## config.mk

```make
export PLATFORM = asap7
export DESIGN_NAME = dav_phase_align
export DESIGN_NICKNAME = d
export VERILOG_FILES = /design/src/rtl/dav_phase_align.sv
export SDC_FILE = /design/constraint.sdc
export NUM_CORES = 1
export LEC_CHECK = 0
export ABC_AREA = 1
export BUFFER_PORTS_ARGS = -buffer_cell BUFx2_ASAP7_75t_R
export CAP_MARGIN = 15
export CORE_MARGIN = 1.2
export CORE_UTILIZATION = 50
export CORNER = TC
export CTS_BUF_LIST = BUFx4_ASAP7_75t_R
export CTS_CLUSTER_SIZE = 40
export DETAILED_ROUTE_END_ITERATION = 10
export PLACE_DENSITY_LB_ADDON = 0.3
export SYNTH_ARGS = -nofsm -noshare
export SYNTH_HDL_FRONTEND = slang
export SYNTH_SLANG_ARGS = --single-unit
```

## constraint.sdc

```tcl
# times in ps, capacitances in fF
create_clock -name C -period 317 [get_ports C]
set_input_delay 31.7 -clock C [delete_from_list [all_inputs] [get_ports C]]
set_output_delay 31.7 -clock C [all_outputs]
set_load 10 [all_outputs]
```

## src/rtl/dav_phase_align.sv

```systemverilog
// dav_phase_align: DAV receive-path training controller.
//
// Walks the four select settings of every per-channel DAV synchronizer. At each setting it
// runs NTRIAL trials. A trial is one MARK followed by a check that the synchronizer output
// is 0,1,0 at LAT-1, LAT and LAT+1 cycles after the MARK. A channel locks to the first
// setting at which every trial passes. Synchronizer enables are masked (KILL) while
// training runs.
//
// Ports
//   C        in   clock, rising edge
//   RST      in   asynchronous active-high reset
//   START    in   one-cycle pulse; begins a run (ignored while BUSY)
//   MARK     in   one-cycle pulse; the remote side is emitting one training pulse
//   Q        in   [NCH]   synchronizer outputs
//   KILL_IN  in   external mask request
//   S        out  [2*NCH] per-channel select, S[2i+1:2i] for channel i
//   KILL     out  BUSY | KILL_IN (combinational)
//   BUSY     out  run in progress
//   DONE     out  run finished; held until the next START or reset
//   LOCKED   out  [NCH]   channel found a passing setting
//   TIMEOUT  out  run ended because no MARK arrived within TMO cycles
module dav_phase_align #(
  parameter int unsigned NCH    = 4,
  parameter int unsigned LAT    = 4,     // must be >= 2
  parameter int unsigned NTRIAL = 8,
  parameter int unsigned SETTLE = 4,     // must be >= 1
  parameter int unsigned TMO    = 1023
) (
  input  logic             C,
  input  logic             RST,
  input  logic             START,
  input  logic             MARK,
  input  logic [NCH-1:0]   Q,
  input  logic             KILL_IN,
  output logic [2*NCH-1:0] S,
  output logic             KILL,
  output logic             BUSY,
  output logic             DONE,
  output logic [NCH-1:0]   LOCKED,
  output logic             TIMEOUT
);

  localparam int unsigned DW = $clog2(LAT + 2);
  localparam int unsigned TW = $clog2(NTRIAL + 1);
  localparam int unsigned SW = (SETTLE > 1) ? $clog2(SETTLE) : 1;
  localparam int unsigned OW = $clog2(TMO + 1);

  localparam logic [DW-1:0] DPre  = DW'(LAT - 1);
  localparam logic [DW-1:0] DHit  = DW'(LAT);
  localparam logic [DW-1:0] DPost = DW'(LAT + 1);
  localparam logic [TW-1:0] TLast = TW'(NTRIAL - 1);
  localparam logic [SW-1:0] SLast = SW'(SETTLE - 1);
  localparam logic [OW-1:0] OLast = OW'(TMO - 1);

  typedef enum logic [2:0] {
    StIdle,
    StSettle,
    StWaitMark,
    StCheck,
    StNext,
    StFinish
  } state_e;

  state_e             state_q, state_d;
  logic [1:0]         k_q, k_d;            // select currently being scanned
  logic [TW-1:0]      t_q, t_d;            // trials completed at this select
  logic [DW-1:0]      d_q, d_d;            // cycles since the MARK edge
  logic [SW-1:0]      scnt_q, scnt_d;      // settle counter
  logic [OW-1:0]      tmo_q, tmo_d;        // cycles spent waiting for MARK
  logic [NCH-1:0]     good_q, good_d;      // no failed trial yet at this select
  logic [NCH-1:0]     locked_q, locked_d;
  logic [2*NCH-1:0]   sel_q, sel_d;        // latched setting, valid where locked
  logic               done_q, done_d;
  logic               timeout_q, timeout_d;
  logic [NCH-1:0]     new_lock;
  logic               busy;

  always_ff @(posedge C or posedge RST) begin
    if (RST) begin
      state_q   <= StIdle;
      k_q       <= '0;
      t_q       <= '0;
      d_q       <= '0;
      scnt_q    <= '0;
      tmo_q     <= '0;
      good_q    <= '0;
      locked_q  <= '0;
      sel_q     <= '0;
      done_q    <= 1'b0;
      timeout_q <= 1'b0;
    end else begin
      state_q   <= state_d;
      k_q       <= k_d;
      t_q       <= t_d;
      d_q       <= d_d;
      scnt_q    <= scnt_d;
      tmo_q     <= tmo_d;
      good_q    <= good_d;
      locked_q  <= locked_d;
      sel_q     <= sel_d;
      done_q    <= done_d;
      timeout_q <= timeout_d;
    end
  end

  always_comb begin
    state_d   = state_q;
    k_d       = k_q;
    t_d       = t_q;
    d_d       = d_q;
    scnt_d    = scnt_q;
    tmo_d     = tmo_q;
    good_d    = good_q;
    locked_d  = locked_q;
    sel_d     = sel_q;
    done_d    = done_q;
    timeout_d = timeout_q;
    new_lock  = ~locked_q & good_q;

    unique case (state_q)
      StIdle: begin
        if (START) begin
          done_d    = 1'b0;
          locked_d  = '0;
          sel_d     = '0;
          timeout_d = 1'b0;
          k_d       = 2'd0;
          t_d       = '0;
          good_d    = '1;
          scnt_d    = '0;
          state_d   = StSettle;
        end
      end

      StSettle: begin
        if (scnt_q == SLast) begin
          tmo_d   = '0;
          state_d = StWaitMark;
        end else begin
          scnt_d = scnt_q + 1'b1;
        end
      end

      StWaitMark: begin
        // A MARK on the final allowed cycle still counts.
        if (MARK) begin
          d_d     = '0;
          state_d = StCheck;
        end else if (tmo_q == OLast) begin
          timeout_d = 1'b1;
          state_d   = StFinish;
        end else begin
          tmo_d = tmo_q + 1'b1;
        end
      end

      StCheck: begin
        // MARK is not looked at here, so extra marks are dropped.
        d_d = d_q + 1'b1;
        if (d_q == DPre) begin
          good_d = good_q & ~Q;
        end else if (d_q == DHit) begin
          good_d = good_q & Q;
        end else if (d_q == DPost) begin
          good_d = good_q & ~Q;
          d_d    = d_q;
          t_d    = t_q + 1'b1;
          tmo_d  = '0;
          state_d = (t_q == TLast) ? StNext : StWaitMark;
        end
      end

      StNext: begin
        locked_d = locked_q | new_lock;
        for (int unsigned i = 0; i < NCH; i++) begin
          if (new_lock[i]) begin
            sel_d[2*i +: 2] = k_q;
          end
        end
        if ((&locked_d) || (k_q == 2'd3)) begin
          state_d = StFinish;
        end else begin
          k_d     = k_q + 2'd1;
          t_d     = '0;
          good_d  = '1;
          scnt_d  = '0;
          state_d = StSettle;
        end
      end

      StFinish: begin
        done_d  = 1'b1;
        state_d = StIdle;
      end

      default: state_d = StIdle;
    endcase
  end

  assign busy = (state_q != StIdle);

  // Locked channels hold their setting; the rest follow the scan, then park at 0.
  always_comb begin
    S = '0;
    for (int unsigned i = 0; i < NCH; i++) begin
      if (locked_q[i]) begin
        S[2*i +: 2] = sel_q[2*i +: 2];
      end else if (busy) begin
        S[2*i +: 2] = k_q;
      end
    end
  end

  assign KILL    = busy | KILL_IN;
  assign BUSY    = busy;
  assign DONE    = done_q;
  assign LOCKED  = locked_q;
  assign TIMEOUT = timeout_q;

endmodule

```

=== Word-level counts from Yosys, hierarchy flattened ===
Cells that the tools add are included.

* Register bits after elaboration: 42
* Output and inout bits: 16

* Add/sub/neg operators: 5
* Equal/unequal tests: 30
* Muxes and demuxes: 57
* Bitwise logic cells: 7
* Reductions and logical operators: 25

{| class="wikitable"
|+ Operators by type and width
! operator !! number
|-
| 10-bit 2-to-1 mux || 6
|-
| 4-bit 2-to-1 mux || 10
|-
| 3-bit 2-to-1 mux || 13
|-
| 2-bit != test (second input constant) || 15
|-
| 10-bit case mux with 3 select lines || 1
|-
| 2-bit 2-to-1 mux || 13
|-
| 4-bit case mux with 3 select lines || 2
|-
| 3-bit AND reduction || 6
|-
| 8-bit case mux with 2 select lines || 1
|-
| 4-bit AND reduction || 4
|-
| 3-bit case mux with 5 select lines || 1
|-
| 4-bit bitwise AND || 3
|-
| 3-bit == test (second input constant) || 4
|-
| 6-bit AND reduction || 2
|-
| 3-bit nonzero test || 4
|-
| 10-bit by 1-bit adder with 10-bit output (second input constant) || 1
|-
| 10-bit == test (second input constant) || 1
|-
| 3-bit by 2-bit == test with 1-bit output (second input constant) || 3
|-
| 8-bit 2-to-1 mux || 1
|-
| 4-bit != test (second input constant) || 2
|-
| 4-bit NOT || 2
|-
| 4-bit case mux with 2 select lines || 1
|-
| 2-bit nonzero test || 4
|-
| 7-bit AND reduction || 1
|-
| 17 further kinds || 23
|}

=== Longest topological paths before layout ===
Gate-level depths: netlist (run 1).

* Depth in word-level cells: 7
* Depth in mapped cells: 9

=== Worst setup path after synthesis (run 1) ===
No wires, ideal clock.

* Path kind: register to output
* From: register state_q[0]
* To: output port S[1]
* Data arrival time: 308.2 ps
* Required time: 285.3 ps
* Path slack: -22.9 ps
* Stages on the path, launching flop included: 7
* Path buffers: 0
* Path through: DFFASRHQNx1 -> NAND2x2 -> NOR2x1 -> INVx1 -> NAND2x1 -> NOR2x1 -> AO21x1

* Longest elaborated chain between the ends: 3

{| class="wikitable"
|+ RTL lines
! what !! RTL line !! text
|-
| start, declared || 64 || <nowiki>state_e state_q, state_d;</nowiki>
|-
| start signal, assigned || 80 || <nowiki>state_q <= StIdle;</nowiki>
|-
| start signal, assigned || 92 || <nowiki>state_q <= state_d;</nowiki>
|-
| 3-bit nonzero test || 200 || <nowiki>assign busy = (state_q != StIdle);</nowiki>
|-
| via BUSY || 37 || <nowiki>output logic BUSY,</nowiki>
|-
| 2-bit 2-to-1 mux || 208 || <nowiki>end else if (busy) begin</nowiki>
|-
| 2-bit 2-to-1 mux || 206 || <nowiki>if (locked_q[i]) begin</nowiki>
|-
| end, declared || 35 || <nowiki>output logic [2*NCH-1:0] S,</nowiki>
|}

The timed path passes the listed nets, and every way through them passes these cells.

=== Worst setup path after layout (run 1) ===
* From: register state_q[0]
* To: output port S[7]

* Longest elaborated chain between the ends: 3

{| class="wikitable"
|+ RTL lines
! what !! RTL line
|-
| 3-bit nonzero test || 200
|-
| 2-bit 2-to-1 mux || 208
|-
| 2-bit 2-to-1 mux || 206
|}

No other way between the ends.

==> reports/metrics.yaml, run 1 <==
status: "completed"
finalCritPeriodShare_pct: 97.1
hold_buffers: 0
die_width_um: 12.0
synthFlopType: "DFFASRHQNx1"
start_util_pct: 51.5
ir_drop_v: 0.00703
crit_slowest_cell: "DFFASRHQNx1"
die_h_um: 12.0
setup_viol: 0
dp_hpwl_um: 656
gp_congestion: 0.531
grt_use_total_pct: 7.32
crit_fanout: 5
r2r_slack_ps: 19
clk_path_buf_depth: 2
avgSynthCellArea_sq_um: 0.123
drtIter0Drc: 46
synth.cell_area_sq_um: 46.5
yosys_warnings: 1
yosys.area.top_type_share_pct: 34.2
synth_top_cell_by_area: "DFFASRHQNx1"
switchingPower_uw: 654
cts_buffers: 5
clock_latency_ps: 58
pwr-share-comb_pct: 70.7
routed_wl_um: 843
finalHoldViolCount: 0
viasPerCell: 6.29
core_sq_um: 90.3
hp-start: "START"
crit_top_cell: "NAND2x2"
cp.required_ps: 285
vias: 3369
p_clk_share_pct: 7.9
path_cells: "BUFx6f > NAND2x2 > NOR2x2 > INVx2 > NAND2x2 > NOR2x1 > AO21x1 > BUFx3"
grt_pass1_wl_mm: 1.44
numPortBuffers: 24
yosys_register_bits: 42
crit_type: "flop to output port"
die_area_sq_um: 145
clockRootBuffer: "BUFx4"
seqPwrFrac_pct: 21.4
avgRoutedWirePerCell_um: 1.57
timing.fmax_ghz: 3.25
dr.pass1.iters: 4
total_power_uw: 1160
syn_inst: 377
grt_overflow: 0
cap_violations: 0
cellInternalPower_uw: 506
relSlewSlack_pct: 57.4
rows: 35
hold_end: "TIMEOUT$_DFFE_PP0P_"
rr_worst_depth: 8
diodes: 0
fin_nets: 474
ctsHtreeMaxLevel: 2
min_period_ps: 308
leakage_uw: 0.0373
cts.sinks: 42
report.final.slew_viol_count: 0
fin_setup_tns_ps: 0
fin_skew_ps: 3.90
areaGrowthSynthToFinish_pct: 17.6
synthArstFlopShare_pct: 100
seq_area_frac_synth_pct: 34.2
r2r_start: "state_q[0]$_DFFE_PP0P_"
power_density_nw_per_um2: 21200
worstMarginPinSlew_ps: 136
synthTopCellsByArea: "DFFASRHQNx1, NAND2x1, NOR2x1"
cp_slowest_stage_delay_ps: 63
clk_pin_slew_worst_paths_ps: 26
crit_path_end_kind: "output port"
grt_max_degree: 43
switching_share_pct: 56.4
min_path_type: "primary input to flop"
final_layout_size_suffix_gt1_share_pct: 19.1
place_area_sq_um: 52.4
ant_nets: 0
crit_arrival_ps: 276
ios: 25
cts_tree: "done"
synth_cell_types: 27
grt_pass1_vias: 3199
reg2reg_to: "tmo_q[8]$_DFFE_PP0P_"
fin_area_sq_um: 54.7
start_kind: "flop"
route.detailed.drc: 0
holdPathStages: 4
==> kinds of logic (layout without fill, tap and decap cells) <==
logic type / after synthesis / count (layout) / synth area share (%)
xor+xnor: 1 / 1 / 0.345
flops: 42 / 42 / 34.2
compound gates: 94 / 94 / 21.8
other cells: 1 / 42 / 0.0940
simple gates: 170 / 170 / 36.0
buf+inv: 69 / 117 / 7.52
==> per-layer routing <==
metal | wire (um) | vias to the layer above | track usage, %
M3 | 428 | 164 | 15.4
M1 | - | 1323 | -
M6 | 0 | 0 | 0
M7 | 0 | - | 0
M4 | 67 | 24 | 1.57
M2 | 330 | 1858 | 16.9
M5 | 16 | 0 | 1.48
==> cell usage after synthesis (4+ instances only) <==
library cell,number
OAI21x1,36
NOR2x1,57
NAND2x1,67
NAND3x1,14
AOI21x1,17
INVx1,58
NAND2x2,6
AO21x1,31
OA21x2,4
AOI22x1,5
NOR3x1,4
DFFASRHQNx1,42
AND2x2,11
==> worst max-delay path by stage <==
stage	end	cells after the start	start	slack (ps)
2_1_floorplan	S[1]	6	state_q[0]$_DFFE_PP0P_	5
3_3_place_gp	tmo_q[6]$_DFFE_PP0P_	9	state_q[0]$_DFFE_PP0P_	8
3_5_place_dp	tmo_q[8]$_DFFE_PP0P_	9	state_q[0]$_DFFE_PP0P_	2
4_1_cts	S[1]	8	state_q[0]$_DFFE_PP0P_	1
5_1_grt	S[3]	8	state_q[0]$_DFFE_PP0P_	-0.5
6_report	S[7]	8	state_q[0]$_DFFE_PP0P_	9
==> power groups by stage <==
stage	clock network, uW	logic, uW	registers, uW
4_1_cts	93.2	800	249
2_1_floorplan	0	661	247
5_1_grt	97.6	854	252
3_5_place_dp	0	753	263
6_report	91.5	820	248
3_3_place_gp	0	748	261
==> critical path: cells and delay by family (launching register included) <==
family	cells	cell delay, ps
buffers and inverters	3	70
DFF	1	63
AOI/OAI and AO/OA	1	17
and+or+nand+nor	4	65
==> stage by stage <==
stage	worst slack (ps)	hold WS (ps)	util, %	cells
6_report	9.11	6.13	60.5	536
5_1_grt	-0.469	6.02	60.5	536
4_1_cts	1.24	4.81	60.0	532
3_5_place_dp	2.04	58.4	58.0	516
3_3_place_gp	7.92	58.0	58.0	516
2_1_floorplan	4.81	45.3	-	418
==> flip-flops by register name, summed over array words and instances, names as in the netlist <==
signal	count
sel_q	8
d_q	3
good_q	4
DONE	1
LOCKED	4
t_q	4
scnt_q	2
TIMEOUT	1
k_q	2
state_q	3
tmo_q	10
==> final cells by class <==
cell class / count / area (sq um)
Inverter: 62 / 2.83
Timing Repair Buffer: 47 / 4.11
Fill cell: 489 / 35.6
Clock buffer: 6 / 0.612
Tap cell: 70 / 2.04
Tie cell: 42 / 1.84
Multi-Input combinational cell: 265 / 27.2
Clock inverter: 2 / 0.160
Sequential cell: 42 / 15.9
==> layout by cell type (no fill, tap or decap), types with 2 or more instances in the layout <==
cell / n
NOR3x1: 4
DFFASRHQNx1: 42
OR3x1: 3
INVx1: 56
BUFx4f: 4
NAND2x2: 7
BUFx2: 16
AND2x2: 11
AOI21x1: 17
NAND3x1: 14
OAI21x1: 36
OA21x2: 4
NAND2x1: 66
BUFx4: 6
BUFx3: 25
NOR2x2: 3
AND3x1: 3
TIEHIx1: 42
INVx2: 6
NOR2x1: 56
AO21x1: 30
AOI22x1: 5
BUFx6f: 2
==> timing repair <==
action,CTS,global route
endpoints found under the setup margin,12,18
resized for setup,11,7
setup buffers,8,4
pin swaps,1,3
No activity file was read; power rests on OpenSTA's default activity.
==> inputs of run 2 (changes only) <==
--- a/config.mk
+++ b/config.mk
@@ -9,12 +9,13 @@
 export BUFFER_PORTS_ARGS = -buffer_cell BUFx2_ASAP7_75t_R
 export CAP_MARGIN = 15
 export CORE_MARGIN = 1.2
-export CORE_UTILIZATION = 50
+export CORE_UTILIZATION = 28
 export CORNER = TC
 export CTS_BUF_LIST = BUFx4_ASAP7_75t_R
 export CTS_CLUSTER_SIZE = 40
 export DETAILED_ROUTE_END_ITERATION = 10
 export PLACE_DENSITY_LB_ADDON = 0.3
+export SKIP_CTS_REPAIR_TIMING = 1
 export SYNTH_ARGS = -nofsm -noshare
 export SYNTH_HDL_FRONTEND = slang
 export SYNTH_SLANG_ARGS = --single-unit
==> reports/metrics.yaml, run 2 (synthesis results as in run 1) <==
cp.depth: 7  # was 8
avgRoutedWirePerCell_um: 1.63  # was 1.57 um
die_h_um: 15.3  # was 12.0 um
path_cells: "INVx2 > NOR2x2 > INVx2 > NAND2x2 > NOR2x1 > AO21x1 > BUFx6f"  # was BUFx6f > NAND2x2 > NOR2x2 > INVx2 > NAND2x2 > NOR2x1 > AO21x1 > BUFx3
status: "completed"  # unchanged
start_kind: "flop"  # unchanged
largest_reg_flops: 10  # unchanged
r2r_slack_ps: 13  # was 19 ps
power_density_nw_per_um2: 21100  # was 21200 nW/um^2
final_layout_size_suffix_gt1_share_pct: 19.4  # was 19.1%
vias: 3320  # was 3369
setup_ws_ps: 1.73  # was 9.11 ps
ir_drop_v: 0.00463  # was 0.00703 V
min_period_ps: 315  # was 308 ps
rows: 47  # was 35
clockRootBuffer: "BUFx4"  # unchanged
total_power_uw: 1180  # was 1160 uW
crit_buf_inv: 3  # unchanged
clk_path_buf_depth: 2  # unchanged
rr_worst_depth: 10  # was 8
crit_type: "flop to output port"  # unchanged
crit_fanout: 5  # unchanged
ios: 25  # unchanged
cp_slowest_stage_delay_ps: 85  # was 63 ps
clk_pin_slew_worst_paths_ps: 27  # was 26 ps
startpoint: "state_q[1]$_DFFE_PP0P_"  # was state_q[0]$_DFFE_PP0P_
crit_slowest_cell: "DFFASRHQNx1"  # unchanged
cap_violations: 0  # unchanged
clock_latency_ps: 58  # about the same
reg2reg_to: "tmo_q[1]$_DFFE_PP0P_"  # was tmo_q[8]$_DFFE_PP0P_
crit_top_cell: "INVx2"  # was NAND2x2
cts.sinks: 42  # unchanged
cts_buffers: 5  # unchanged
multiInputGateArea_sq_um: 27.2  # unchanged
finalCritPeriodShare_pct: 99.5  # was 97.1%
r2r_start: "state_q[0]$_DFFE_PP0P_"  # unchanged
ctsHtreeMaxLevel: 2  # unchanged
top_regs: "tmo_q (10), sel_q (8)"  # unchanged
relSlewSlack_pct: 56.7  # was 57.4%
areaGrowthSynthToFinish_pct: 20.2  # was 17.6%
diodes: 0  # unchanged
fin_skew_ps: 3.39  # was 3.90 ps
leakage_uw: 0.0386  # was 0.0373 uW
crit_arrival_ps: 284  # was 276 ps
crit_path_end_kind: "output port"  # unchanged
grt_overflow: 0  # unchanged
report.final.slew_viol_count: 0  # unchanged
grt_max_degree: 43  # unchanged
die_width_um: 15.3  # was 12.0 um
cts_tree: "done"  # unchanged
most-common-layout-cells: "NAND2x1, INVx1, NOR2x1, DFFASRHQNx1, TIEHIx1"  # unchanged
dr.pass1.iters: 2  # was 4
timing.fmax_ghz: 3.17  # was 3.25 GHz
viasPerCell: 5.91  # was 6.29
start_util_pct: 28.6  # was 51.5%
dp_hpwl_um: 709  # was 656 um
final_cells: 562  # was 536
grt_pass1_vias: 3086  # was 3199
min_path_type: "primary input to flop"  # unchanged
grt_pass1_wl_mm: 1.47  # was 1.44 mm
worstMarginPinSlew_ps: 139  # was 136 ps
final_common_cell: "NAND2x1"  # unchanged
finalHoldViolCount: 0  # unchanged
routed_wl_um: 915  # was 843 um
cp-endpoint: "S[7]"  # unchanged
route.detailed.drc: 0  # unchanged
gp_congestion: 0.568  # was 0.531
drtIter0Drc: 96  # was 46
setup_viol: 0  # unchanged
fin_nets: 476  # was 474
top_register: "tmo_q"  # unchanged
core_sq_um: 162  # was 90.3 sq um
seqCellArea_sq_um: 15.9  # unchanged
placed_cells_incl_taps: 543  # was 516
ant_nets: 0  # unchanged
grt_use_total_pct: 4.88  # was 7.32%
die_area_sq_um: 234  # was 145 sq um
n_fill_cell: 833  # was 489
rsz0062_at_grt: "yes"
dp_slack_ps: 17.2  # was 2.04 ps
cp.required_ps: 285  # about the same
numPortBuffers: 24  # unchanged
cp_top_family: "flip-flops"  # was buffers and inverters
run 2: worst min path at each step:
stage,start,end,slack [ps],cells after the start
after floorplan,START,TIMEOUT$_DFFE_PP0P_,45,3
after global placement,TIMEOUT$_DFFE_PP0P_,TIMEOUT$_DFFE_PP0P_,59,1
after detailed placement,TIMEOUT$_DFFE_PP0P_,TIMEOUT$_DFFE_PP0P_,59,1
after CTS,START,TIMEOUT$_DFFE_PP0P_,5,4
after global routing,START,TIMEOUT$_DFFE_PP0P_,6,4
final,START,TIMEOUT$_DFFE_PP0P_,7,4
run 2: cell type report:
type	count	area share, %
Multi-Input combinational cell	265	48.6
Timing Repair Buffer	49	8.29
Clock buffer	5	0.913
Clock inverter	3	0.443
Tap cell	94	4.90
Tie cell	42	3.29
Sequential cell	42	28.5
Inverter	62	5.06
run 2: routing by layer:
metal  track usage, %  up-vias  wire length (um)
M7                  0        -                 0
M6                  0        0                 0
M5               1.01        0                14
M4               1.31       14                53
M3               9.94      119               456
M2               11.4     1860               390
M1                  -     1327                 -
run 2: where the power goes:
part / total (uW) / internal [uW] / switching, uW
clock network: 92.3 / 33.4 / 59.0
registers: 253 / 197 / 56.5
logic: 835 / 287 / 547
run 2: worst min-delay path, cell delays in order:
cell and delay [ps]:
BUFx2 16, NAND2x1 14, INVx1 12, AOI21x1 8
run 2: stage by stage:
step	utilization (%)	hold WS (ps)	cell area [sq um]	TNS (ps)
floorplan	-	45.3	48.3	0
global placement	32.9	59.1	53.5	0
detailed placement	32.9	59.0	53.5	0
CTS	33.4	4.83	54.2	-406
global route	34.4	6.45	55.9	-50.9
finish	34.4	6.92	55.9	0
==> inputs of run 3 (changes only) <==
--- a/config.mk
+++ b/config.mk
@@ -6,7 +6,6 @@
 export NUM_CORES = 1
 export LEC_CHECK = 0
 export ABC_AREA = 1
-export BUFFER_PORTS_ARGS = -buffer_cell BUFx2_ASAP7_75t_R
 export CAP_MARGIN = 15
 export CORE_MARGIN = 1.2
 export CORE_UTILIZATION = 28
@@ -14,6 +13,7 @@
 export CTS_BUF_LIST = BUFx4_ASAP7_75t_R
 export CTS_CLUSTER_SIZE = 40
 export DETAILED_ROUTE_END_ITERATION = 10
+export DONT_BUFFER_PORTS = 1
 export PLACE_DENSITY_LB_ADDON = 0.3
 export SKIP_CTS_REPAIR_TIMING = 1
 export SYNTH_ARGS = -nofsm -noshare
==> reports/metrics.yaml, run 3 (synthesis results as in run 1) <==
wl_m3_um: 475  # was 456 um
cts_tree: "done"  # unchanged
top_register: "tmo_q"  # unchanged
cap_violations: 0  # unchanged
rows: 47  # unchanged
avgRoutedWirePerCell_um: 1.68  # was 1.63 um
routed_wl_um: 924  # was 915 um
switchingPower_uw: 663  # about the same
clockRootBuffer: "BUFx4"  # unchanged
place_area_sq_um: 53.0  # was 53.5 sq um
m2Wirelength_um: 369  # was 390 um
final_layout_size_suffix_gt1_share_pct: 17.5  # was 19.4%
start_util_pct: 28.6  # unchanged
numPortBuffers: 0  # was 24
largest_reg_flops: 10  # unchanged
areaGrowthSynthToFinish_pct: 18.5  # was 20.2%
most-common-layout-cells: "NAND2x1, INVx1, NOR2x1, DFFASRHQNx1, TIEHIx1"  # unchanged
finalCritPeriodShare_pct: 98.8  # was 99.5%
power_density_nw_per_um2: 21300  # was 21100 nW/um^2
grt_overflow: 0  # unchanged
p_clk_share_pct: 7.8  # about the same
min_period_ps: 313  # was 315 ps
finalHoldViolCount: 0  # unchanged
setup_ws_ps: 3.87  # was 1.73 ps
die_area_sq_um: 234  # unchanged
ios: 25  # unchanged
die_h_um: 15.3  # unchanged
grt_pass1_vias: 2994  # was 3086
leakage_uw: 0.0378  # was 0.0386 uW
worstMarginPinSlew_ps: 133  # was 139 ps
grt_pass1_wl_mm: 1.46  # was 1.47 mm
vias: 3307  # was 3320
clock_latency_ps: 59  # was 58 ps
clk_path_buf_depth: 2  # unchanged
crit_slowest_cell: "DFFASRHQNx1"  # unchanged
grt_use_total_pct: 4.88  # about the same
cts.sinks: 42  # unchanged
route.detailed.drc: 0  # unchanged
crit_path_end_kind: "output port"  # unchanged
start_kind: "flop"  # unchanged
ir_drop_v: 0.00366  # was 0.00463 V
cts_buffers: 5  # unchanged
ctsHtreeMaxLevel: 2  # unchanged
fin_area_sq_um: 55.1  # was 55.9 sq um
clk_pin_slew_worst_paths_ps: 27  # about the same
crit_fanout: 4  # was 5
hold_ws_ps: 3.85  # was 6.92 ps
fin_skew_ps: 4.34  # was 3.39 ps
seqPwrFrac_pct: 21.3  # was 21.5%
crit_arrival_ps: 281  # was 284 ps
die_width_um: 15.3  # unchanged
total_power_uw: 1180  # about the same
report.final.slew_viol_count: 0  # unchanged
status: "completed"  # unchanged
route.m4.wl_um: 59  # was 53 um
top_layer_used: "M5"  # unchanged
switching_share_pct: 56.4  # was 56.2%
min_path_type: "primary input to flop"  # unchanged
grt_max_degree: 43  # unchanged
dp_hpwl_um: 709  # unchanged
core_sq_um: 162  # unchanged
timing.fmax_ghz: 3.19  # was 3.17 GHz
diodes: 0  # unchanged
path_cells: "NAND2x2 > NOR2x2 > INVx2 > NAND2x2 > NOR2x1 > AO21x1 > BUFx6f"  # was INVx2 > NOR2x2 > INVx2 > NAND2x2 > NOR2x1 > AO21x1 > BUFx6f
cp_slowest_stage_delay_ps: 82  # was 85 ps
dr.pass1.iters: 4  # was 2
cp.required_ps: 285  # about the same
rsz0062_at_grt: "yes"  # unchanged
cellInternalPower_uw: 513  # was 517 uW
pwr-share-comb_pct: 70.9  # was 70.7%
dp_slack_ps: 13.6  # was 17.2 ps
setup_viol: 0  # unchanged
gp_congestion: 0.562  # was 0.568
ant_nets: 0  # unchanged
crit_top_cell: "NAND2x2"  # was INVx2
viasPerCell: 6.00  # was 5.91
drtIter0Drc: 80  # was 96
relSlewSlack_pct: 58.5  # was 56.7%
final_common_cell: "NAND2x1"  # unchanged
crit_type: "flop to output port"  # unchanged
top_regs: "tmo_q (10), sel_q (8)"  # unchanged
final_core_util_pct: 33.9  # was 34.4%
fin_nets: 465  # was 476
-- run 3: worst max-delay path, delay by kind of cell (launching register included) --
family	cells	cell delay (ps)
compound gates	1	27
buf+inv	2	36
simple gates	4	73
flops	1	82
-- run 3: per-stage QoR --
stage / std cells / setup TNS (ps)
after floorplan: 418 / 0
after global placement: 529 / 0
after detailed placement: 529 / 0
after CTS: 537 / -338
after global routing: 551 / -23.7
final: 551 / 0
-- run 3: layout make-up --
type / count / area (sq um)
repair buffers: 38 / 3.86
clock buffers: 5 / 0.510
inverters: 62 / 2.83
clock inverters: 3 / 0.248
tie cells: 42 / 1.84
well taps: 94 / 2.74
flip-flops and latches: 42 / 15.9
multi-input cells: 265 / 27.2
fillers: 825 / 107
-- run 3: worst paths after layout --
path                                             start                     end  slack (ps)  cells after the start
min in group asynchronous                          RST    sel_q[3]$_DFFE_PP0P_          14                      3
worst min-delay path                              MARK  state_q[1]$_DFFE_PP0P_           4                      4
worst max register to register  state_q[0]$_DFFE_PP0P_    tmo_q[4]$_DFFE_PP0P_          12                     10
max in group asynchronous                          RST    tmo_q[4]$_DFFE_PP0P_         272                      3
worst max-delay path            state_q[0]$_DFFE_PP0P_                    S[3]           4                      7
worst min register to register   scnt_q[0]$_DFFE_PP0P_   scnt_q[0]$_DFFE_PP0P_          68                      1
-- run 3: power by group through the flow --
stage / clock, uW / sequential, uW / combinational, uW
floorplan: 0 / 247 / 661
global placement: 0 / 263 / 794
detailed placement: 0 / 263 / 795
CTS: 93.9 / 259 / 798
global route: 99.1 / 255 / 871
finish: 91.9 / 251 / 834
-- run 3: routing by layer --
metal,up-vias,track usage (%)
M4,25,1.57
M3,122,9.94
M6,0,0
M7,-,0
M1,1305,-
M2,1855,11.0
M5,0,1.15
